==> config.mk <==
export PLATFORM = ihp-sg13g2
export DESIGN_NAME = gpio_port
export DESIGN_NICKNAME = d
export VERILOG_FILES = /design/src/rtl/gpio_port.sv
export SDC_FILE = /design/constraint.sdc
export NUM_CORES = 1
export LEC_CHECK = 0
export ABC_AREA = 1
export BUFFER_PORTS_ARGS = -buffer_cell sg13g2_buf_4
export CAP_MARGIN = 40
export CORE_ASPECT_RATIO = 0.6
export CORE_MARGIN = 20
export CORE_UTILIZATION = 40
export DETAILED_ROUTE_END_ITERATION = 12
export PLACE_DENSITY = 0.59
export SYNTH_ARGS = -nofsm -noshare
export SYNTH_HDL_FRONTEND = slang
export SYNTH_SLANG_ARGS = --single-unit
==> constraint.sdc <==
create_clock -name clk_i -period 1 [get_ports clk_i]
set_input_delay 0.05 -clock clk_i [delete_from_list [all_inputs] [get_ports clk_i]]
set_output_delay 0.05 -clock clk_i [all_outputs]
set_load 0.02 [all_outputs]
==> src/rtl/gpio_port.sv <==
// Wishbone-style GPIO port: latched outputs with direction control, atomic set/clear,
// synchronised inputs and per-bit edge capture feeding a level interrupt.
module gpio_port #(
  parameter int WIDTH       = 32,
  parameter int SYNC_STAGES = 2
) (
  input  logic             clk_i,
  input  logic             rst_ni,
  input  logic [2:0]       adr_i,
  input  logic             stb_i,
  input  logic             we_i,
  input  logic [3:0]       sel_i,
  input  logic [31:0]      dat_i,
  output logic [31:0]      dat_o,
  output logic             ack_o,
  input  logic [WIDTH-1:0] gpio_i,
  output logic [WIDTH-1:0] gpio_o,
  output logic [WIDTH-1:0] gpio_oe_o,
  output logic             irq_o
);

  typedef enum logic [2:0] {
    REG_OUT     = 3'd0,
    REG_IN      = 3'd1,
    REG_DIR     = 3'd2,
    REG_SET     = 3'd3,
    REG_CLR     = 3'd4,
    REG_RISE_EN = 3'd5,
    REG_FALL_EN = 3'd6,
    REG_STAT    = 3'd7
  } reg_addr_e;

  logic [WIDTH-1:0] out_q, out_d;
  logic [WIDTH-1:0] dir_q, dir_d;
  logic [WIDTH-1:0] rise_en_q, rise_en_d;
  logic [WIDTH-1:0] fall_en_q, fall_en_d;
  logic [WIDTH-1:0] stat_q, stat_d;
  logic [WIDTH-1:0] prev_q, prev_d;
  logic [SYNC_STAGES-1:0][WIDTH-1:0] sync_q, sync_d;
  logic [31:0]      dat_q, dat_d;
  logic             ack_q, ack_d;
  logic             irq_q, irq_d;

  logic             accept;
  logic             wr;
  logic [31:0]      byte_mask;
  logic [WIDTH-1:0] wmask;
  logic [WIDTH-1:0] wdata;
  logic [WIDTH-1:0] w1c;
  logic [WIDTH-1:0] sync;
  logic [WIDTH-1:0] rise;
  logic [WIDTH-1:0] fall;
  logic [31:0]      rdata;

  // No back-to-back accepts: the cycle showing ack_o never starts a new transfer.
  assign accept    = stb_i && !ack_q;
  assign wr        = accept && we_i;
  assign byte_mask = {{8{sel_i[3]}}, {8{sel_i[2]}}, {8{sel_i[1]}}, {8{sel_i[0]}}};
  assign wmask     = byte_mask[WIDTH-1:0];
  assign wdata     = dat_i[WIDTH-1:0] & wmask;
  assign sync      = sync_q[SYNC_STAGES-1];
  assign rise      = sync & ~prev_q;
  assign fall      = ~sync & prev_q;

  always_comb begin
    out_d     = out_q;
    dir_d     = dir_q;
    rise_en_d = rise_en_q;
    fall_en_d = fall_en_q;
    w1c       = '0;
    sync_d    = {sync_q[SYNC_STAGES-2:0], gpio_i};
    prev_d    = sync;

    if (wr) begin
      case (reg_addr_e'(adr_i))
        REG_OUT:     out_d     = (out_q & ~wmask) | wdata;
        REG_DIR:     dir_d     = (dir_q & ~wmask) | wdata;
        REG_SET:     out_d     = out_q | wdata;
        REG_CLR:     out_d     = out_q & ~wdata;
        REG_RISE_EN: rise_en_d = (rise_en_q & ~wmask) | wdata;
        REG_FALL_EN: fall_en_d = (fall_en_q & ~wmask) | wdata;
        REG_STAT:    w1c       = wdata;
        default:     ;
      endcase
    end

    // A fresh edge overrides a simultaneous write-1-to-clear of the same bit.
    stat_d = (stat_q & ~w1c) | (rise & rise_en_q) | (fall & fall_en_q);
    irq_d  = |stat_d;

    rdata = '0;
    case (reg_addr_e'(adr_i))
      REG_OUT:     rdata[WIDTH-1:0] = out_q;
      REG_IN:      rdata[WIDTH-1:0] = sync;
      REG_DIR:     rdata[WIDTH-1:0] = dir_q;
      REG_RISE_EN: rdata[WIDTH-1:0] = rise_en_q;
      REG_FALL_EN: rdata[WIDTH-1:0] = fall_en_q;
      REG_STAT:    rdata[WIDTH-1:0] = stat_q;
      default:     ;
    endcase

    ack_d = accept;
    dat_d = accept ? rdata : dat_q;
  end

  always_ff @(posedge clk_i) begin
    if (!rst_ni) begin
      out_q     <= '0;
      dir_q     <= '0;
      rise_en_q <= '0;
      fall_en_q <= '0;
      stat_q    <= '0;
      prev_q    <= '0;
      sync_q    <= '0;
      dat_q     <= '0;
      ack_q     <= 1'b0;
      irq_q     <= 1'b0;
    end else begin
      out_q     <= out_d;
      dir_q     <= dir_d;
      rise_en_q <= rise_en_d;
      fall_en_q <= fall_en_d;
      stat_q    <= stat_d;
      prev_q    <= prev_d;
      sync_q    <= sync_d;
      dat_q     <= dat_d;
      ack_q     <= ack_d;
      irq_q     <= irq_d;
    end
  end

  assign dat_o     = dat_q;
  assign ack_o     = ack_q;
  assign gpio_o    = out_q;
  assign gpio_oe_o = dir_q;
  assign irq_o     = irq_q;

endmodule

==> ihp-sg13g2_excerpts/config.mk <==
# Excerpt of ihp-sg13g2/config.mk
# The design's config.mk overrides what is set with ?=.
export DONT_USE_CELLS += \
sg13g2_lgcp_1 \
sg13g2_sighold \
sg13g2_slgcp_1 \
sg13g2_dfrbp_2
export IO_PLACER_V ?= Metal2
export IO_PLACER_H ?= Metal3
export MIN_ROUTING_LAYER    ?= Metal2
export MAX_ROUTING_LAYER    ?= Metal5
==> ihp-sg13g2_excerpts/tech.lef <==
# Excerpt of ihp-sg13g2/lef/sg13g2_tech.lef
LAYER Metal1
  TYPE ROUTING ;
  DIRECTION HORIZONTAL ;
  PITCH 0.42 ;
  WIDTH 0.16 ;
END Metal1
LAYER Metal2
  TYPE ROUTING ;
  DIRECTION VERTICAL ;
  PITCH 0.48 ;
  WIDTH 0.20 ;
END Metal2
LAYER Metal3
  TYPE ROUTING ;
  DIRECTION HORIZONTAL ;
  PITCH 0.42 ;
  WIDTH 0.20 ;
END Metal3
LAYER Metal4
  TYPE ROUTING ;
  DIRECTION VERTICAL ;
  PITCH 0.48 ;
  WIDTH 0.20 ;
END Metal4
LAYER Metal5
  TYPE ROUTING ;
  DIRECTION HORIZONTAL ;
  PITCH 0.42 ;
  WIDTH 0.20 ;
END Metal5
# Excerpt of ihp-sg13g2/lef/sg13g2_stdcell.lef
SITE CoreSite
  CLASS CORE ;
  SIZE 0.48 BY 3.78 ;
END CoreSite
==> ihp-sg13g2_excerpts/setRC.tcl <==
# Excerpt of ihp-sg13g2/setRC.tcl
# kohm/um and pF/um, for estimates until the routed wires are extracted.
set_layer_rc -layer Metal2 -resistance 2.53519E-03 -capacitance 1.69121E-04
set_layer_rc -layer Metal3 -resistance 1.54329E-03 -capacitance 1.82832E-04
set_layer_rc -layer Metal4 -resistance 6.31424E-04 -capacitance 1.66454E-04
set_layer_rc -layer Metal5 -resistance 6.84051E-04 -capacitance 8.57431E-05
set_wire_rc -signal -resistance 2.07259E-03 -capacitance 1.73072E-04
set_wire_rc -clock -resistance 2.48603E-03 -capacitance 1.44812E-04
==> ihp-sg13g2_excerpts/cells.lib <==
/* An excerpt, not the whole library; the values are those that the flow read. Cells: for some kinds
   of gate, the type with the most instances after synthesis of run 1. It also covers part of the
   worst setup path after layout of run 1. Some of that path's arcs have their delay table, in full.
   The other tables are samples, cut to their first index points. Everything else is left out. */
/* ihp-sg13g2/lib/sg13g2_stdcell_typ_1p20V_25C.lib */
library (sg13g2_stdcell_typ_1p20V_25C) {
  delay_model : table_lookup;
  capacitive_load_unit (1,pf);
  leakage_power_unit : "1pW";
  time_unit : "1ns";
  voltage_unit : "1V";
  nom_temperature : 25;
  nom_voltage : 1.2;
  operating_conditions (sg13g2_stdcell_typ_1p20V_25C) {
    process : 1;
    temperature : 25;
    voltage : 1.2;
  }
  power_lut_template (POWER_7x7ds1) {
    variable_1 : input_transition_time;
    variable_2 : total_output_net_capacitance;
  }
  lu_table_template (TIMING_DELAY_7x7ds1) {
    variable_1 : input_net_transition;
    variable_2 : total_output_net_capacitance;
  }
  power_lut_template (passive_POWER_7x1ds1) {
    variable_1 : input_transition_time;
  }
  cell (sg13g2_a21oi_1) {
    area : 9.072;
    cell_leakage_power : 114.477;
    pin (Y) {
      direction : "output";
      function : "!((A1*A2)+B1)";
    }
    pin (A1) {
      direction : "input";
      capacitance : 0.00301392;
      rise_capacitance : 0.00298592;
      fall_capacitance : 0.00304192;
    }
    pin (A2) {
      direction : "input";
      capacitance : 0.00304949;
      rise_capacitance : 0.00309582;
      fall_capacitance : 0.00300316;
    }
    pin (B1) {
      direction : "input";
      capacitance : 0.00287829;
      rise_capacitance : 0.0029488;
      fall_capacitance : 0.00280779;
    }
  }
  cell (sg13g2_buf_8) {
    area : 23.5872;
    pin (X) {
      direction : "output";
      function : "A";
      timing () {
        related_pin : "A";
        timing_sense : positive_unate;
        timing_type : combinational;
        cell_rise (TIMING_DELAY_7x7ds1) {
          index_1 ("0.0186, 0.0966, 0.174, 0.3294, 0.6408, 1.263, 2.5074");
          index_2 ("0.001, 0.1872, 0.312, 0.5184, 0.864, 1.44, 2.4");
          values ( \
            "0.0558704, 0.128711, 0.172578, 0.244419, 0.365035, 0.565099, 0.898737", \
            "0.0936785, 0.167695, 0.211413, 0.283443, 0.403843, 0.604508, 0.938082", \
            "0.118276, 0.194256, 0.23788, 0.309986, 0.430223, 0.630608, 0.964049", \
            "0.153844, 0.234287, 0.277558, 0.348997, 0.468887, 0.668695, 1.00243", \
            "0.202884, 0.292883, 0.335451, 0.406911, 0.526009, 0.725633, 1.05896", \
            "0.269509, 0.377137, 0.419155, 0.489546, 0.608051, 0.806617, 1.13888", \
            "0.359444, 0.487487, 0.536873, 0.606497, 0.725066, 0.923544, 1.25452" \
          );
        }
      }
    }
    pin (A) {
      direction : "input";
      capacitance : 0.00856578;
      rise_capacitance : 0.00870885;
      fall_capacitance : 0.00842272;
    }
  }
  cell (sg13g2_dfrbpq_1) {
    area : 48.9888;
    cell_leakage_power : 510.516;
    pin (Q) {
      direction : "output";
      function : "IQ";
    }
    pin (CLK) {
      direction : "input";
      capacitance : 0.00276968;
      rise_capacitance : 0.00296935;
      fall_capacitance : 0.00253673;
      internal_power () {
        rise_power (passive_POWER_7x1ds1) {
          index_1 ("0.0186, 0.0966");
          values ( \
            "0.0110468, 0.0106605" \
          );
        }
      }
    }
    pin (D) {
      direction : "input";
      capacitance : 0.00141962;
      rise_capacitance : 0.00140953;
      fall_capacitance : 0.00142972;
    }
    pin (RESET_B) {
      direction : "input";
      capacitance : 0.00508666;
      rise_capacitance : 0.00509659;
      fall_capacitance : 0.00507838;
    }
    ff (IQ,IQN) {
      clear : "RESET_B'";
      clocked_on : "CLK";
      next_state : "D";
    }
  }
  cell (sg13g2_inv_1) {
    area : 5.4432;
    cell_leakage_power : 63.0032;
    pin (Y) {
      direction : "output";
      function : "!(A)";
    }
    pin (A) {
      direction : "input";
      capacitance : 0.00286745;
      rise_capacitance : 0.0029192;
      fall_capacitance : 0.00281571;
    }
  }
  cell (sg13g2_nand2_1) {
    area : 7.2576;
    cell_leakage_power : 81.2456;
    pin (Y) {
      direction : "output";
      function : "!(A*B)";
      internal_power () {
        related_pin : "B";
        rise_power (POWER_7x7ds1) {
          index_1 ("0.0186, 0.0966, 0.174");
          index_2 ("0.001, 0.0234, 0.039");
          values ( \
            "0.00191815, 0.00206323, 0.00203896", \
            "0.00176814, 0.00192937, 0.00193448", \
            "0.00188254, 0.00186873, 0.00190522" \
          );
        }
      }
    }
    pin (A) {
      direction : "input";
      capacitance : 0.00288593;
      rise_capacitance : 0.00292764;
      fall_capacitance : 0.00284422;
    }
    pin (B) {
      direction : "input";
      capacitance : 0.00297812;
      rise_capacitance : 0.00309603;
      fall_capacitance : 0.0028602;
    }
  }
  cell (sg13g2_nand2_2) {
    area : 10.8864;
    pin (Y) {
      direction : "output";
      function : "!(A*B)";
      timing () {
        related_pin : "B";
        timing_sense : negative_unate;
        timing_type : combinational;
        cell_fall (TIMING_DELAY_7x7ds1) {
          index_1 ("0.0186, 0.0966, 0.174, 0.3294, 0.6408, 1.263, 2.5074");
          index_2 ("0.001, 0.0468, 0.078, 0.1296, 0.216, 0.36, 0.6");
          values ( \
            "0.0335398, 0.133185, 0.199677, 0.309473, 0.493418, 0.799786, 1.31017", \
            "0.0573555, 0.170153, 0.237361, 0.347459, 0.53152, 0.838136, 1.34871", \
            "0.0707263, 0.201703, 0.271956, 0.383336, 0.567648, 0.874229, 1.38559", \
            "0.0874377, 0.253501, 0.332187, 0.450887, 0.638709, 0.946017, 1.45676", \
            "0.109149, 0.33448, 0.431088, 0.567201, 0.771483, 1.08904, 1.60204", \
            "0.141235, 0.454795, 0.580609, 0.752435, 0.993675, 1.34648, 1.8855", \
            "0.190172, 0.620193, 0.797667, 1.02807, 1.33693, 1.76615, 2.37824" \
          );
        }
      }
    }
    pin (A) {
      direction : "input";
      capacitance : 0.00559162;
      rise_capacitance : 0.00568422;
      fall_capacitance : 0.00549903;
    }
    pin (B) {
      direction : "input";
      capacitance : 0.00571313;
      rise_capacitance : 0.00595231;
      fall_capacitance : 0.00547395;
    }
  }
  cell (sg13g2_nor2_2) {
    area : 10.8864;
    pin (Y) {
      direction : "output";
      function : "!(A+B)";
      timing () {
        related_pin : "A";
        timing_sense : negative_unate;
        timing_type : combinational;
        cell_rise (TIMING_DELAY_7x7ds1) {
          index_1 ("0.0186, 0.0966, 0.174, 0.3294, 0.6408, 1.263, 2.5074");
          index_2 ("0.001, 0.0234, 0.039, 0.0648, 0.108, 0.18, 0.3");
          values ( \
            "0.0393946, 0.106203, 0.15156, 0.226241, 0.351065, 0.55913, 0.905332", \
            "0.0627281, 0.136898, 0.183051, 0.258155, 0.383367, 0.591488, 0.938075", \
            "0.0745904, 0.16073, 0.209575, 0.286174, 0.411712, 0.620061, 0.966714", \
            "0.0886413, 0.198483, 0.254663, 0.338018, 0.468399, 0.678387, 1.02547", \
            "0.103554, 0.253653, 0.325128, 0.424193, 0.570256, 0.792368, 1.14477", \
            "0.12346, 0.326083, 0.422011, 0.551189, 0.728166, 0.984079, 1.36435", \
            "0.151259, 0.4223, 0.551574, 0.725507, 0.961217, 1.27751, 1.72753" \
          );
        }
      }
    }
    pin (A) {
      direction : "input";
      capacitance : 0.00580332;
      rise_capacitance : 0.0057576;
      fall_capacitance : 0.00584904;
    }
    pin (B) {
      direction : "input";
      capacitance : 0.00560432;
      rise_capacitance : 0.00575112;
      fall_capacitance : 0.00545751;
    }
  }
  cell (sg13g2_o21ai_1) {
    area : 9.072;
    cell_leakage_power : 126.64;
    pin (Y) {
      direction : "output";
      function : "!((A1+A2)*B1)";
    }
    pin (A1) {
      direction : "input";
      capacitance : 0.00337155;
      rise_capacitance : 0.00346418;
      fall_capacitance : 0.00327892;
    }
    pin (A2) {
      direction : "input";
      capacitance : 0.0033406;
      rise_capacitance : 0.00352754;
      fall_capacitance : 0.00315366;
    }
    pin (B1) {
      direction : "input";
      capacitance : 0.00320963;
      rise_capacitance : 0.00329962;
      fall_capacitance : 0.00311964;
    }
  }
}
# == Word-level counts from Yosys, hierarchy flattened ==
# Cells that the tools add are included.
# totals
reg_bits,290
out_inout_bits,98
# op_classes
bitwise_logic,23
n_eq_ne,7
n_mux,4
n_reduce_logical,10
# op_table
op,count
bitwise AND 32 bit,11
OR 32 bit,7
case mux 32 bit (6 select lines),1
NOT 32 bit,5
case mux 32 bit (3 select lines),1
two-way mux 32 bit,2
OR reduction 32 bit,1
"equality test 3 bit, second input constant",4
AND reduction 2 bit,4
"equality test 3 x 2 -> 1 bit, second input constant",2
"equality test 3 x 1 -> 1 bit, second input constant",1
logical NOT 3 bit,1
nonzero test 3 bit,1
logical AND 1 bit,2
logical NOT 1 bit,1

# == Logic depth before layout (Yosys ltp) ==
# Gate-level depths: netlist of run 1.
# logic_depth
ltp_word,9
mapped_depth,15
depth_no_buf,13

# == Least setup slack after synthesis of run 1 ==
# No wires, ideal clock.
# synth_path
path_type,register -> register
startpoint,register ack_q (netlist: ack_o)
endpoint,register irq_q (netlist: irq_o)
arrival_ns,1.039
stages_incl_launch_ff,15
path_buffers,2
slack_ns,-0.157
setup_time_ns,0.118
path_cell_list,dfrbpq_1 nor2_2 nand2_2 buf_8 buf_16 nor2_2 nand2_2 nand2_2 nand2_2 nor2_2 nand2_1 nor2_2 nand2_1 nor2_2 nor2b_1
# synth_via
elab_chain_cells,9
# synth_rtl
item,line,rtl
start: declaration,41,"logic ack_q, ack_d;"
start signal: assignment,127,ack_q <= ack_d;
logical NOT 1 bit,56,assign accept = stb_i && !ack_q;
logical AND 1 bit,56,
logical AND 1 bit,57,assign wr = accept && we_i;
two-way mux 32 bit,74,if (wr) begin
NOT 32 bit,88,stat_d = (stat_q & ~w1c) | (rise & rise_en_q) | (fall & fall_en_q);
bitwise AND 32 bit,88,
OR 32 bit (2 in series),88,
OR reduction 32 bit,89,irq_d = |stat_d;
end signal: assignment,128,irq_q <= irq_d;
end: declaration,42,"logic irq_q, irq_d;"
# Every way passes these cells.
# A chain may end at the register's enable or synchronous reset.

# == Final worst setup path of run 1 ==
# Ends and elaborated chain as after synthesis.

# == The excerpt's cells in the synthesized netlist of run 1 ==
# synth_cell_usage
cell,count,area_um2
nand2_1,323,2344.2
dfrbpq_1,290,14206.8
inv_1,191,1039.7
a21oi_1,184,1669.2
o21ai_1,114,1034.2
nand2_2,35,381.0
nor2_2,34,370.1
buf_8,11,259.5
other types (19),419,4058.9
total,1601,25363.6

# == Worst setup path after layout of run 1, arc by arc ==
# Extracted parasitics: loads include the wires, and delays are computed at the effective capacitance, not at the whole load.
# layout_launch
path_type,register -> register
launch_clock_arrival_ns,0.2677
# layout_path_arcs
cell,pins,edges,wire_delay_in_ns,input_slew_ns,fanout,load_pF,arc_delay_ns,out_arrival_ns
dfrbpq_2,CLK -> Q,rise -> fall,0.0000,0.0246,3,0.0170,0.1914,0.4591
inv_2,A -> Y,fall -> rise,0.0002,0.0389,1,0.0086,0.0341,0.4933
nand2_2,A -> Y,rise -> fall,0.0001,0.0276,2,0.0091,0.0483,0.5417
nor2b_2,A -> Y,fall -> rise,0.0000,0.0393,3,0.0234,0.1045,0.6463
buf_8,A -> X,rise -> rise,0.0002,0.1123,8,0.0509,0.1180,0.7645
nand2_2,A -> Y,rise -> fall,0.0013,0.0408,2,0.0076,0.0491,0.8150
o21ai_1,A2 -> Y,fall -> rise,0.0000,0.0403,2,0.0104,0.1334,0.9484
nand2_1,B -> Y,rise -> fall,0.0001,0.1342,1,0.0076,0.1001,1.0486
nor2_2,A -> Y,fall -> rise,0.0001,0.0652,1,0.0074,0.0735,1.1222
nand2_2,B -> Y,rise -> fall,0.0001,0.0534,1,0.0142,0.0744,1.1966
nor2_2,B -> Y,fall -> rise,0.0004,0.0565,1,0.0092,0.0682,1.2652
nand2_2,A -> Y,rise -> fall,0.0001,0.0594,1,0.0122,0.0659,1.3312
nor2_2,B -> Y,fall -> rise,0.0002,0.0529,1,0.0079,0.0629,1.3944
nor2b_1,A -> Y,rise -> fall,0.0001,0.0543,1,0.0023,0.0352,1.4296
# layout_path_end
arrival_ns,1.4297
t_required_ns,1.1600
slack_ns,-0.2696

==> results of run 1 <==
[power groups by stage]
stage          Clock, mW  Combinational [mW]  Sequential (mW)
6_report            10.9                2.10             16.2
5_1_grt             11.4                2.29             16.2
4_1_cts             11.0                2.04             16.2
3_5_place_dp           0                1.84             16.3
3_3_place_gp           0                1.82             16.3
2_1_floorplan          0               0.850             16.3
[sequential cells by signal (all words and copies together) (netlist names)]
name,count
fall_en_q,32
ack_o,1
dat_o,32
irq_o,1
prev_d,32
gpio_oe_o,32
gpio_o,32
prev_q,32
stat_q,32
rise_en_q,32
sync_d,32
[cells by family (layout without fill, tap and decap cells)]
family	Yosys count	count (layout)	synth area share, %
simple gates	604	604	19.5
other cells	1	290	0.0286
compound gates	418	418	16.1
buf+inv	288	840	8.35
flops	290	290	56.0
[worst paths after layout]
path	from	to	slack [ns]	cells after the start
hold / removal	dat_i[29]	gpio_oe_o[29]	0.05	4
hold reg to reg	sync_d[52]	prev_d[20]	0.25	2
setup reg to reg	ack_o	irq_o	-0.27	13
setup / recovery	ack_o	irq_o	-0.27	13
[cells in the mapped netlist]
master	n	area, µm²
nand2_1	323	2340
dfrbpq_1	290	14200
inv_1	191	1040
a21oi_1	184	1670
o21ai_1	114	1030
a22oi_1	93	1010
nor2_1	86	624
nand3_1	51	463
buf_1	46	334
nand2_2	35	381
nor2_2	34	370
nand2b_1	33	299
a221oi_1	22	319
buf_2	20	181
nor2b_1	18	163
buf_4	16	232
buf_8	11	259
nand4_1	11	120
and3_1	6	76.2
a21o_1	5	63.5
nor3_2	4	65.3
and2_1	2	18.1
inv_2	2	14.5
buf_16	1	45.4
inv_4	1	10.9
nor2b_2	1	12.7
tiehi	1	7.26
[what timing repair did]
| item | 4_1_cts | 5_1_grt |
|---|---|---|
| setup buffers | 14 | 19 |
| hold endpoints to repair | 49 | 0 |
| setup endpoints to repair | 155 | 173 |
| hold buffers | 49 | 0 |
| resized for setup | 88 | 71 |
| pin swaps | 37 | 36 |
[critical path: stages (launching register included)]
cell,delay [ns]
dfrbpq_2,0.19
inv_2,0.03
nand2_2,0.05
nor2b_2,0.10
buf_8,0.12
nand2_2,0.05
o21ai_1,0.13
nand2_1,0.10
nor2_2,0.07
nand2_2,0.07
nor2_2,0.07
nand2_2,0.07
nor2_2,0.06
nor2b_1,0.04
[per-layer routing]
layer   vias to the layer above  routed length (µm)  global-route usage [%]
Metal1                     6897                   -                       -
Metal2                     5877               35200                    23.7
Metal3                      278               28500                    16.1
Metal4                        4                1710                  0.0898
Metal5                        -                  11                       0
[final cells by class]
| type | count | share of cell area (%) |
|---|---|---|
| tie cells | 290 | 5.74 |
| clock buffers | 50 | 6.18 |
| repair buffers | 596 | 20.7 |
| inverters | 194 | 2.91 |
| flip-flops and latches | 290 | 38.7 |
| multi-input cells | 1022 | 25.8 |
[per-stage QoR]
step / std cells / setup slack, ns
after floorplan: 1890 / -0.127
after global placement: 2317 / -0.334
final: 2442 / -0.270
after CTS: 2429 / -0.254
after detailed placement: 2317 / -0.341
after global routing: 2442 / -0.369
==> summary.md, run 1 <==
| Metric | Value |
|---|---|
| Die Wd | `365 µm` |
| Final Wtd Congestion | `0.476` |
| Cell Int Power | `24.3 mW` |
| Tapcell count | `0` |
| Post-route setup TNS | `-23.39 ns` |
| HP Class | `in2reg` |
| Area growth from synthesis to layout | `44.6%` |
| Post-route ant nets | `0` |
| Core Util, Final | `59.8%` |
| Worst setup SP type | `register` |
| Seq cells post-synth | `290` |
| # fillers | `3,288` |
| Hold slack | `0.0514 ns` |
| Ant. Diodes | `0` |
| WL/cell | `26.8 µm` |
| Die area | `85,800 µm²` |
| Mean post-synth cell area | `15.8 µm²` |
| Die H | `235 µm` |
| Dpl cell area | `32,600 µm²` |
| Largest net degree at the start of global routing | `9` |
| Mapped cell area | `25,400 µm²` |
| Setup violations, final | `134` |
| Vias in the first global route | `13,400` |
| Crit path DAT | `1.43 ns` |
| Via Count | `13,100` |
| Sequential share of power | `55.5%` |
| GRT Util Overall | `9.77%` |
| Post-synthesis sequential area ratio | `56.0%` |
| RSZ-0062 raised after global routing | `yes` |
| Violated checks | `negative setup slack` |
| Synth Instances | `1,601` |
| CTS buffer count | `46` |
| FMAX | `788 MHz` |
| Post-DP HPWL | `50,600 µm` |
| Combinational share of power | `7.2%` |
| Sw Share | `16.8%` |
| Tcrit/Tclk final | `127%` |
| Worst skew pair latency | `0.27 ns` |
| Post-layout minimum cycle time | `1.27 ns` |
| Area of the multi-input gates | `9450 µm²` |
| Tot Pwr | `29.2 mW` |
| Starting Density | `41.4%` |
| Initial antenna violation count | `0` |
| First-pass GRT wire length | `97,400 µm` |
| Count of cell types in the netlist | `27` |
| Max-fanout violation count | `0` |
| DR vias/cell | `5.35` |
| Io pins | `173` |
| Clock tree from TritonCTS | `built` |
| Commonest non-fill, non-tap cell in the layout | `tiehi` |
| Setup crit end kind | `register` |
| Core area | `61,300 µm²` |
| Fin area | `36,700 µm²` |
| Slew headroom | `91.6%` |
| P_leak | `1790 nW` |
| Port Buffers | `172` |
| Total congestion overflow | `0` |
| Clock power share | `37.3%` |
| H-tree depth | `3` |
| Clock transition at path regs | `0.03 ns` |
| Most frequent cells in the layout | `tiehi (290), dfrbpq_1 (289), nand2_1 (269), buf_1 (232), inv_1 (190)` |
| Worst-Margin Slew | `0.211 ns` |
| Sink Count | `290` |
| Post-route clock skew | `0.00786 ns` |
| PD cells | `796 nW/µm²` |
| Proportion of layout cells with a drive suffix above 1 | `22.2%` |
| Crit Path Max Fanout | `8` |
| Area occupied by registers | `14,200 µm²` |
| Root buf cell | `buf_16` |
| DRC | `0` |
| Final hold viol count | `0` |
| Slew Limit Fails | `0` |
| Max clock buf depth | `3` |
| Outcome | `finished, violations left` |
| Worst EP required | `1.16 ns` |
| VDD IR max | `21,100 µV` |
| Setup ws final | `-0.270 ns` |
| Drt initial violations | `645` |
| Psw | `4.90 mW` |
| # rows | `50` |
| Setup Crit Path Kind | `reg2reg` |
| WL final | `65,400 µm` |
| Max cap viols | `0` |
| DRT Pass-1 Iters | `5` |
| Final nets | `2,515` |
| Ys Warns | `1` |
Note: power is estimated with default switching activity, not from simulation.
==> run 2, diff against run 1 <==
--- a/config.mk
+++ b/config.mk
@@ -6,6 +6,7 @@
 export NUM_CORES = 1
 export LEC_CHECK = 0
 export ABC_AREA = 1
+export ABC_CLOCK_PERIOD_IN_PS = 1000
 export BUFFER_PORTS_ARGS = -buffer_cell sg13g2_buf_4
 export CAP_MARGIN = 40
 export CORE_ASPECT_RATIO = 0.6
@@ -13,6 +14,7 @@
 export CORE_UTILIZATION = 40
 export DETAILED_ROUTE_END_ITERATION = 12
 export PLACE_DENSITY = 0.59
+export SKIP_CTS_REPAIR_TIMING = 1
 export SYNTH_ARGS = -nofsm -noshare
 export SYNTH_HDL_FRONTEND = slang
 export SYNTH_SLANG_ARGS = --single-unit
==> run 2 against run 1 <==
Against the previous run:
- the run still ends with negative setup slack unresolved
- sequential cell count unchanged
- routed wire length down 0.87%
- die area unchanged
- register-to-register slack worse by 0.02 ns
- total power down 0.22%
- cell area down 1.2%
- critical endpoint unchanged
==> summary.md, run 2 (synthesized netlist as in run 1, its figures left out) <==
| Metric | Value |
|---|---|
| Metal2 WL | `35,100 µm (was 35,200 µm)` |
| Setup violations, final | `142 (was 134)` |
| Crit path DAT | `1.45 ns (was 1.43 ns)` |
| Clock tree from TritonCTS | `built (unchanged)` |
| # rows | `50 (unchanged)` |
| Area of the multi-input gates | `9290 µm² (was 9450 µm²)` |
| P_leak | `1810 nW (was 1790 nW)` |
| Commonest non-fill, non-tap cell in the layout | `tiehi (unchanged)` |
| Tot Pwr | `29.1 mW (was 29.2 mW)` |
| Die H | `235 µm (unchanged)` |
| Metal4 wire length | `1370 µm (was 1710 µm)` |
| PD cells | `804 nW/µm² (was 796 nW/µm²)` |
| VDD IR max | `22,000 µV (was 21,100 µV)` |
| Core area | `61,300 µm² (unchanged)` |
| Tapcell count | `0 (unchanged)` |
| DRC | `0 (unchanged)` |
| Initial antenna violation count | `0 (unchanged)` |
| WL final | `64,800 µm (was 65,400 µm)` |
| Worst EP required | `1.16 ns (about the same)` |
| Proportion of layout cells with a drive suffix above 1 | `20.1% (was 22.2%)` |
| Most frequent cells in the layout | `tiehi (290), nand2_1 (289), dfrbpq_1 (289), buf_1 (238), buf_4 (193) (was tiehi (290), dfrbpq_1 (289), nand2_1 (269), buf_1 (232), inv_1 (190))` |
| Max cap viols | `0 (unchanged)` |
| Slew Limit Fails | `0 (unchanged)` |
| First-pass GRT wire length | `95,600 µm (was 97,400 µm)` |
| Io pins | `173 (unchanged)` |
| Post-route setup TNS | `-25.28 ns (was -23.39 ns)` |
| Final Wtd Congestion | `0.476 (unchanged)` |
| Port Buffers | `172 (unchanged)` |
| Drt initial violations | `657 (was 645)` |
| Total congestion overflow | `0 (unchanged)` |
| Post-route ant nets | `0 (unchanged)` |
| Worst slack, placed | `-0.341 ns (unchanged)` |
| DRT Pass-1 Iters | `5 (unchanged)` |
| Setup ws final | `-0.292 ns (was -0.270 ns)` |
| Slew headroom | `83.7% (was 91.6%)` |
| Post-DP HPWL | `50,600 µm (unchanged)` |
| Post-route clock skew | `0.00842 ns (was 0.00786 ns)` |
| Outcome | `finished, violations left (unchanged)` |
| GRT Util Overall | `9.60% (was 9.77%)` |
| Die area | `85,800 µm² (unchanged)` |
| Metal3 wire length | `28,300 µm (was 28,500 µm)` |
| Vias in the first global route | `13,200 (was 13,400)` |
| Clock transition at path regs | `0.03 ns (about the same)` |
| Psw | `4.88 mW (was 4.90 mW)` |
| CP Buf/Inv Count | `2 (unchanged)` |
| Sink Count | `290 (unchanged)` |
| WL/cell | `26.7 µm (was 26.8 µm)` |
| Die Wd | `365 µm (unchanged)` |
| # fillers | `3,339 (was 3,288)` |
| Final hold viol count | `0 (unchanged)` |
| Worst setup SP type | `register (unchanged)` |
| Crit Path Max Fanout | `8 (unchanged)` |
| Crit path max-delay family | `simple AND/OR/NAND/NOR gates (unchanged)` |
| Area occupied by registers | `14,200 µm² (unchanged)` |
| Largest net degree at the start of global routing | `9 (unchanged)` |
| Worst-Margin Slew | `0.409 ns (was 0.211 ns)` |
| Worst path most repeated cell | `nand2_2 (unchanged)` |
| CP max stage delay | `0.19 ns (about the same)` |
| CTS buffer count | `46 (unchanged)` |
| Tcrit/Tclk final | `129% (was 127%)` |
| Max clock buf depth | `3 (unchanged)` |
| Post-layout minimum cycle time | `1.29 ns (was 1.27 ns)` |
| Hold slack | `0.0299 ns (was 0.0514 ns)` |
| DR vias/cell | `5.31 (was 5.35)` |
| Ant. Diodes | `0 (unchanged)` |
| Setup Crit Path Kind | `reg2reg (unchanged)` |
| Combinational share of power | `7.0% (was 7.2%)` |
| CP max stage cell | `dfrbpq_2 (unchanged)` |
| Starting Density | `41.4% (unchanged)` |
| Worst skew pair latency | `0.27 ns (about the same)` |
| Crit-path cells | `inv_2 -> nand2_2 -> nor2b_2 -> buf_8 -> nand2_2 -> o21ai_1 -> nand2_1 -> nor2_2 -> nand2_2 -> nor2_2 -> nand2_2 -> nor2_2 -> nor2b_1 (unchanged)` |
| Root buf cell | `buf_16 (unchanged)` |
| Via Count | `12,900 (was 13,100)` |
| Setup crit end kind | `register (unchanged)` |
| HP Class | `in2reg (unchanged)` |
| Sw Share | `16.7% (was 16.8%)` |
| Final nets | `2,504 (was 2,515)` |
| Violated checks | `negative setup slack (unchanged)` |
| Clock power share | `37.4% (was 37.3%)` |
| FMAX | `774 MHz (was 788 MHz)` |
| Sequential share of power | `55.6% (was 55.5%)` |
| Area growth from synthesis to layout | `42.9% (was 44.6%)` |
| Cell Int Power | `24.3 mW (about the same)` |
| H-tree depth | `3 (unchanged)` |
| Max-fanout violation count | `0 (unchanged)` |
| RSZ-0062 raised after global routing | `yes (unchanged)` |
run 2: cell count changes in the layout (fill, tap and decap cells not counted):
cell,previous run,this run
dlygate4sd3_1,49,46
a21oi_1,148,162
nor2_2,41,37
buf_4,189,193
nand2_2,89,69
a21oi_2,36,22
buf_8,71,65
buf_1,232,238
nand2_1,269,289
buf_2,50,40
buf_16,55,53
nor2_1,79,83
run 2: tightest hold or removal path, cell delays in order:
cell,delay [ns]
buf_4,0.06
o21ai_1,0.11
a21oi_2,0.04
run 2: layout make-up:
| cell class | count | share of cell area (%) |
|---|---|---|
| multi-input cells | 1022 | 25.6 |
| flip-flops and latches | 290 | 39.2 |
| repair buffers | 585 | 20.2 |
| clock buffers | 50 | 6.26 |
| tie cells | 290 | 5.81 |
| inverters | 194 | 2.94 |
run 2: per-stage QoR:
stage | area [µm²] | utilization [%] | instances
2_1_floorplan | 27500 | - | 1890
3_3_place_gp | 32600 | 53.2 | 2317
3_5_place_dp | 32600 | 53.2 | 2317
4_1_cts | 34900 | 56.9 | 2367
5_1_grt | 36200 | 59.1 | 2431
6_report | 36200 | 59.1 | 2431
run 2: power groups by stage:
| stage | clock network, mW | registers (mW) | logic (mW) |
|---|---|---|---|
| finish | 10.9 | 16.2 | 2.03 |
| floorplan | 0 | 16.3 | 0.850 |
| detailed placement | 0 | 16.3 | 1.84 |
| global placement | 0 | 16.3 | 1.82 |
| CTS | 11.0 | 16.2 | 1.85 |
| global route | 11.4 | 16.2 | 2.23 |
run 2: per-layer routing:
metal,part of all wire (%),vias to the layer above,track usage (%)
Metal5,0,-,0
Metal4,2.1,0,0.0799
Metal3,44,245,16.0
Metal2,54,5787,23.0
Metal1,-,6871,-
run 2: final timing paths:
kind | from | end | slack, ns | cells past startpoint
max | ack_o | irq_o | -0.29 | 13
min | dat_i[13] | gpio_oe_o[13] | 0.03 | 3
max reg2reg | ack_o | irq_o | -0.29 | 13
min reg2reg | sync_d[52] | prev_d[20] | 0.25 | 2
==> run 3, diff against run 2 <==
--- a/config.mk
+++ b/config.mk
@@ -5,7 +5,6 @@
 export SDC_FILE = /design/constraint.sdc
 export NUM_CORES = 1
 export LEC_CHECK = 0
-export ABC_AREA = 1
 export ABC_CLOCK_PERIOD_IN_PS = 1000
 export BUFFER_PORTS_ARGS = -buffer_cell sg13g2_buf_4
 export CAP_MARGIN = 40
==> run 3 against run 2 <==
Against the previous run:
- the run still ends with negative setup slack unresolved
- hold slack better by 0.044 ns
- register-to-register slack got worse by 0.06 ns
- clock skew down 0.00096 ns
- largest power group unchanged
==> summary.md, run 3 <==
| Metric | Value |
|---|---|
| Outcome | `finished, violations left (unchanged)` |
| Violated checks | `negative setup slack (unchanged)` |
| Most common cell in the netlist | `dfrbpq_1 (was nand2_1)` |
| Die Wd | `364 µm (was 365 µm)` |
| Die H | `234 µm (was 235 µm)` |
| CP Buf/Inv Count | `6 (was 2)` |
| Post-route clock skew | `0.00746 ns (was 0.00842 ns)` |
| Worst r2r src | `ack_o (unchanged)` |
| R2R depth | `11 (was 13)` |
| Post-route ant nets | `0 (unchanged)` |
| Commonest non-fill, non-tap cell in the layout | `tiehi (unchanged)` |
| VDD IR max | `67,700 µV (was 22,000 µV)` |
| Sink Count | `290 (unchanged)` |
| Crit path max-delay family | `buffers and inverters (was simple AND/OR/NAND/NOR gates)` |
| Setup Crit Path Kind | `reg2reg (unchanged)` |
| Worst-Margin Slew | `0.289 ns (was 0.409 ns)` |
| Post-synthesis sequential area ratio | `56.4% (was 56.0%)` |
| Port Buffers | `172 (unchanged)` |
| Setup crit end kind | `register (unchanged)` |
| WL/cell | `30.8 µm (was 26.7 µm)` |
| Die area | `85,400 µm² (was 85,800 µm²)` |
| Starting Density | `41.2% (was 41.4%)` |
| Root buf cell | `buf_16 (unchanged)` |
| Ys Warns | `1 (unchanged)` |
| CP max stage cell | `dfrbpq_2 (unchanged)` |
| Yosys top cell area share | `56.4% (was 56.0%)` |
| Post-layout minimum cycle time | `1.36 ns (was 1.29 ns)` |
| Tcrit/Tclk final | `136% (was 129%)` |
| Mean post-synth cell area | `17.5 µm² (was 15.8 µm²)` |
| CP max stage delay | `0.18 ns (was 0.19 ns)` |
| Launch point of the critical path | `ack_o (unchanged)` |
| Commonest cells post-synth | `dfrbpq_1 (290), a21oi_1 (220), nand2_1 (193) (was nand2_1 (323), dfrbpq_1 (290), inv_1 (191))` |
| PD cells | `789 nW/µm² (was 804 nW/µm²)` |
| Area growth from synthesis to layout | `45.5% (was 42.9%)` |
| Final hold viol count | `0 (unchanged)` |
| R2r setup slk | `-0.36 ns (was -0.29 ns)` |
| Post-synth top flop | `dfrbpq_1 (unchanged)` |
| DR vias/cell | `5.57 (was 5.31)` |
| Max clock buf depth | `3 (unchanged)` |
| Worst slack, placed | `-0.426 ns (was -0.341 ns)` |
| Mux cell area share after synthesis | `3.89% (was 0%)` |
| Seq cells post-synth | `290 (unchanged)` |
| GRT Util Overall | `10.6% (was 9.60%)` |
| Vias in the first global route | `13,400 (was 13,200)` |
| Most frequent cells in the layout | `tiehi (290), dfrbpq_1 (288), buf_1 (281), buf_4 (215), a21oi_1 (172) (was tiehi (290), nand2_1 (289), dfrbpq_1 (289), buf_1 (238), buf_4 (193))` |
| Count of cell types in the netlist | `32 (was 27)` |
| Worst skew pair latency | `0.27 ns (about the same)` |
| Ant. Diodes | `0 (unchanged)` |
| Io pins | `173 (unchanged)` |
| Initial antenna violation count | `0 (unchanged)` |
| Crit-path cells | `nor2b_2 -> buf_8 -> buf_1 -> buf_8 -> nand3_1 -> buf_4 -> buf_8 -> nor4_2 -> buf_8 -> nand2_2 -> a21oi_1 (was inv_2 -> nand2_2 -> nor2b_2 -> buf_8 -> nand2_2 -> o21ai_1 -> nand2_1 -> nor2_2 -> nand2_2 -> nor2_2 -> nand2_2 -> nor2_2 -> nor2b_1)` |
| Placed Cells | `2,217 (was 2,317)` |
| RSZ-0062 raised after global routing | `yes (unchanged)` |
| Post-DP HPWL | `57,400 µm (was 50,600 µm)` |
| Proportion of layout cells with a drive suffix above 1 | `21.3% (was 20.1%)` |
| Slew headroom | `88.5% (was 83.7%)` |
| Final Wtd Congestion | `0.514 (was 0.476)` |
| Crit. path cell count | `11 (was 13)` |
| Simple-gate share of the synthesized area | `19.8% (was 19.5%)` |
| Max-fanout violation count | `0 (unchanged)` |
| Drt initial violations | `673 (was 657)` |
| Synth Instances | `1,442 (was 1,601)` |
| Clock tree from TritonCTS | `built (unchanged)` |
| Tapcell count | `0 (unchanged)` |
| Setup ws final | `-0.356 ns (was -0.292 ns)` |
| Crit path DAT | `1.50 ns (was 1.45 ns)` |
| Clock transition at path regs | `0.02 ns (was 0.03 ns)` |
| Worst EP required | `1.14 ns (was 1.16 ns)` |
| Post-route setup TNS | `-29.35 ns (was -25.28 ns)` |
| H-tree depth | `3 (unchanged)` |
| FMAX | `738 MHz (was 774 MHz)` |
| HP Class | `in2reg (unchanged)` |
| Via Count | `12,900 (about the same)` |
| Cell taking the most area after synthesis | `dfrbpq_1 (unchanged)` |
| Total congestion overflow | `0 (unchanged)` |
| Post-synthesis compound-gate area fraction | `15.9% (was 16.1%)` |
| Setup violations, final | `148 (was 142)` |
| Largest net degree at the start of global routing | `9 (unchanged)` |
| Crit Path Max Fanout | `8 (unchanged)` |
| Final nets | `2,385 (was 2,504)` |
| DRT Pass-1 Iters | `5 (unchanged)` |
| P_leak | `1790 nW (was 1810 nW)` |
| # rows | `50 (unchanged)` |
| Post-synthesis xor/xnor area fraction | `0% (unchanged)` |
| Top post-synthesis cells by area | `dfrbpq_1 (56%), a21oi_1 (7.9%), nand2_1 (5.6%) (was dfrbpq_1 (56%), nand2_1 (9.2%), a21oi_1 (6.6%))` |
| Worst path most repeated cell | `buf_8 (was nand2_2)` |
| WL final | `71,300 µm (was 64,800 µm)` |
| Post-route insts no fill | `2,312 (was 2,431)` |
| Worst setup SP type | `register (unchanged)` |
| CP Capture Point | `gpio_o[20] (was irq_o)` |
| Core area | `61,100 µm² (was 61,300 µm²)` |
| Main combinational cell family by area after synthesis | `simple AND/OR/NAND/NOR gates (unchanged)` |
| Reg-to-reg critical path endpoint | `gpio_o[20] (was irq_o)` |
| DRC | `0 (unchanged)` |
| Mapped cell area | `25,200 µm² (was 25,400 µm²)` |
| CTS buffer count | `46 (unchanged)` |
| First-pass GRT wire length | `102,000 µm (was 95,600 µm)` |
| Max cap viols | `0 (unchanged)` |
| Slew Limit Fails | `0 (unchanged)` |
## run 3: cell count changes in the layout (fill, tap and decap cells not counted), sizes merged, moves of 17 or more
cell | before | now
nand2b | 33 | 51
inv | 194 | 6
nand3 | 51 | 28
mux2 | 0 | 54
nand3b | 0 | 54
nand2 | 358 | 197
and2 | 2 | 102
a21oi | 184 | 220
a221oi | 22 | 39
buf | 589 | 663
a22oi | 93 | 33
nor2 | 120 | 87
## run 3: through the flow
stage               cell area (µm²)  total power, mW  utilization, %  hold WS (ns)
floorplan                     27400             17.0               -         0.141
global placement              33100             17.9            54.1         0.205
detailed placement            33100             18.0            54.1         0.206
CTS                           35400             28.8            57.9        -0.113
global route                  36700             29.6            60.0        0.0507
finish                        36700             28.9            60.0        0.0738
## run 3: worst register-to-register path: stages (launching register included)
cell,delay [ns]
dfrbpq_2,0.18
nor2b_2,0.07
buf_8,0.09
buf_1,0.08
buf_8,0.08
nand3_1,0.09
buf_4,0.10
buf_8,0.08
nor4_2,0.16
buf_8,0.14
nand2_2,0.07
a21oi_1,0.07
## run 3: metal layers
metal   vias up  wire length [µm]  track usage (%)
Metal3      286             36300             20.1
Metal4       10              1670            0.201
Metal1     6727                 -                -
Metal5        -                38                0
Metal2     5855             33300             22.3
## run 3: where the power goes
part | switching, mW | internal (mW) | total (mW)
Sequential | 0.121 | 16.0 | 16.1
Combinational | 1.03 | 0.870 | 1.90
Clock | 3.62 | 7.27 | 10.9
## run 3: area by class of cell
| class | instances | area [µm²] |
|---|---|---|
| Fill cell | 3243 | 24500 |
| Sequential cell | 290 | 14200 |
| Multi-Input combinational cell | 1029 | 10400 |
| Timing Repair Buffer | 647 | 7660 |
| Clock buffer | 50 | 2270 |
| Tie cell | 290 | 2100 |
| Inverter | 6 | 34.5 |
## run 3: cells by family (layout without fill, tap and decap cells)
kind of cell	Yosys count	count (layout)
and+or+nand+nor	564	564
muxes	54	54
buffers and inverters	122	703
DFF	290	290
other	1	290
AOI/OAI and AO/OA	411	411
## run 3: worst min-delay path by stage
| stage | start | cells past startpoint | endpoint | slack, ns |
|---|---|---|---|---|
| CTS | gpio_i[16] | 2 | sync_d[48] | -0.11 |
| floorplan | gpio_i[0] | 1 | sync_d[32] | 0.14 |
| global route | dat_i[0] | 4 | stat_q[0] | 0.05 |
| global placement | gpio_i[30] | 2 | sync_d[62] | 0.20 |
| finish | dat_i[0] | 4 | stat_q[0] | 0.07 |
| detailed placement | gpio_i[7] | 2 | sync_d[39] | 0.21 |
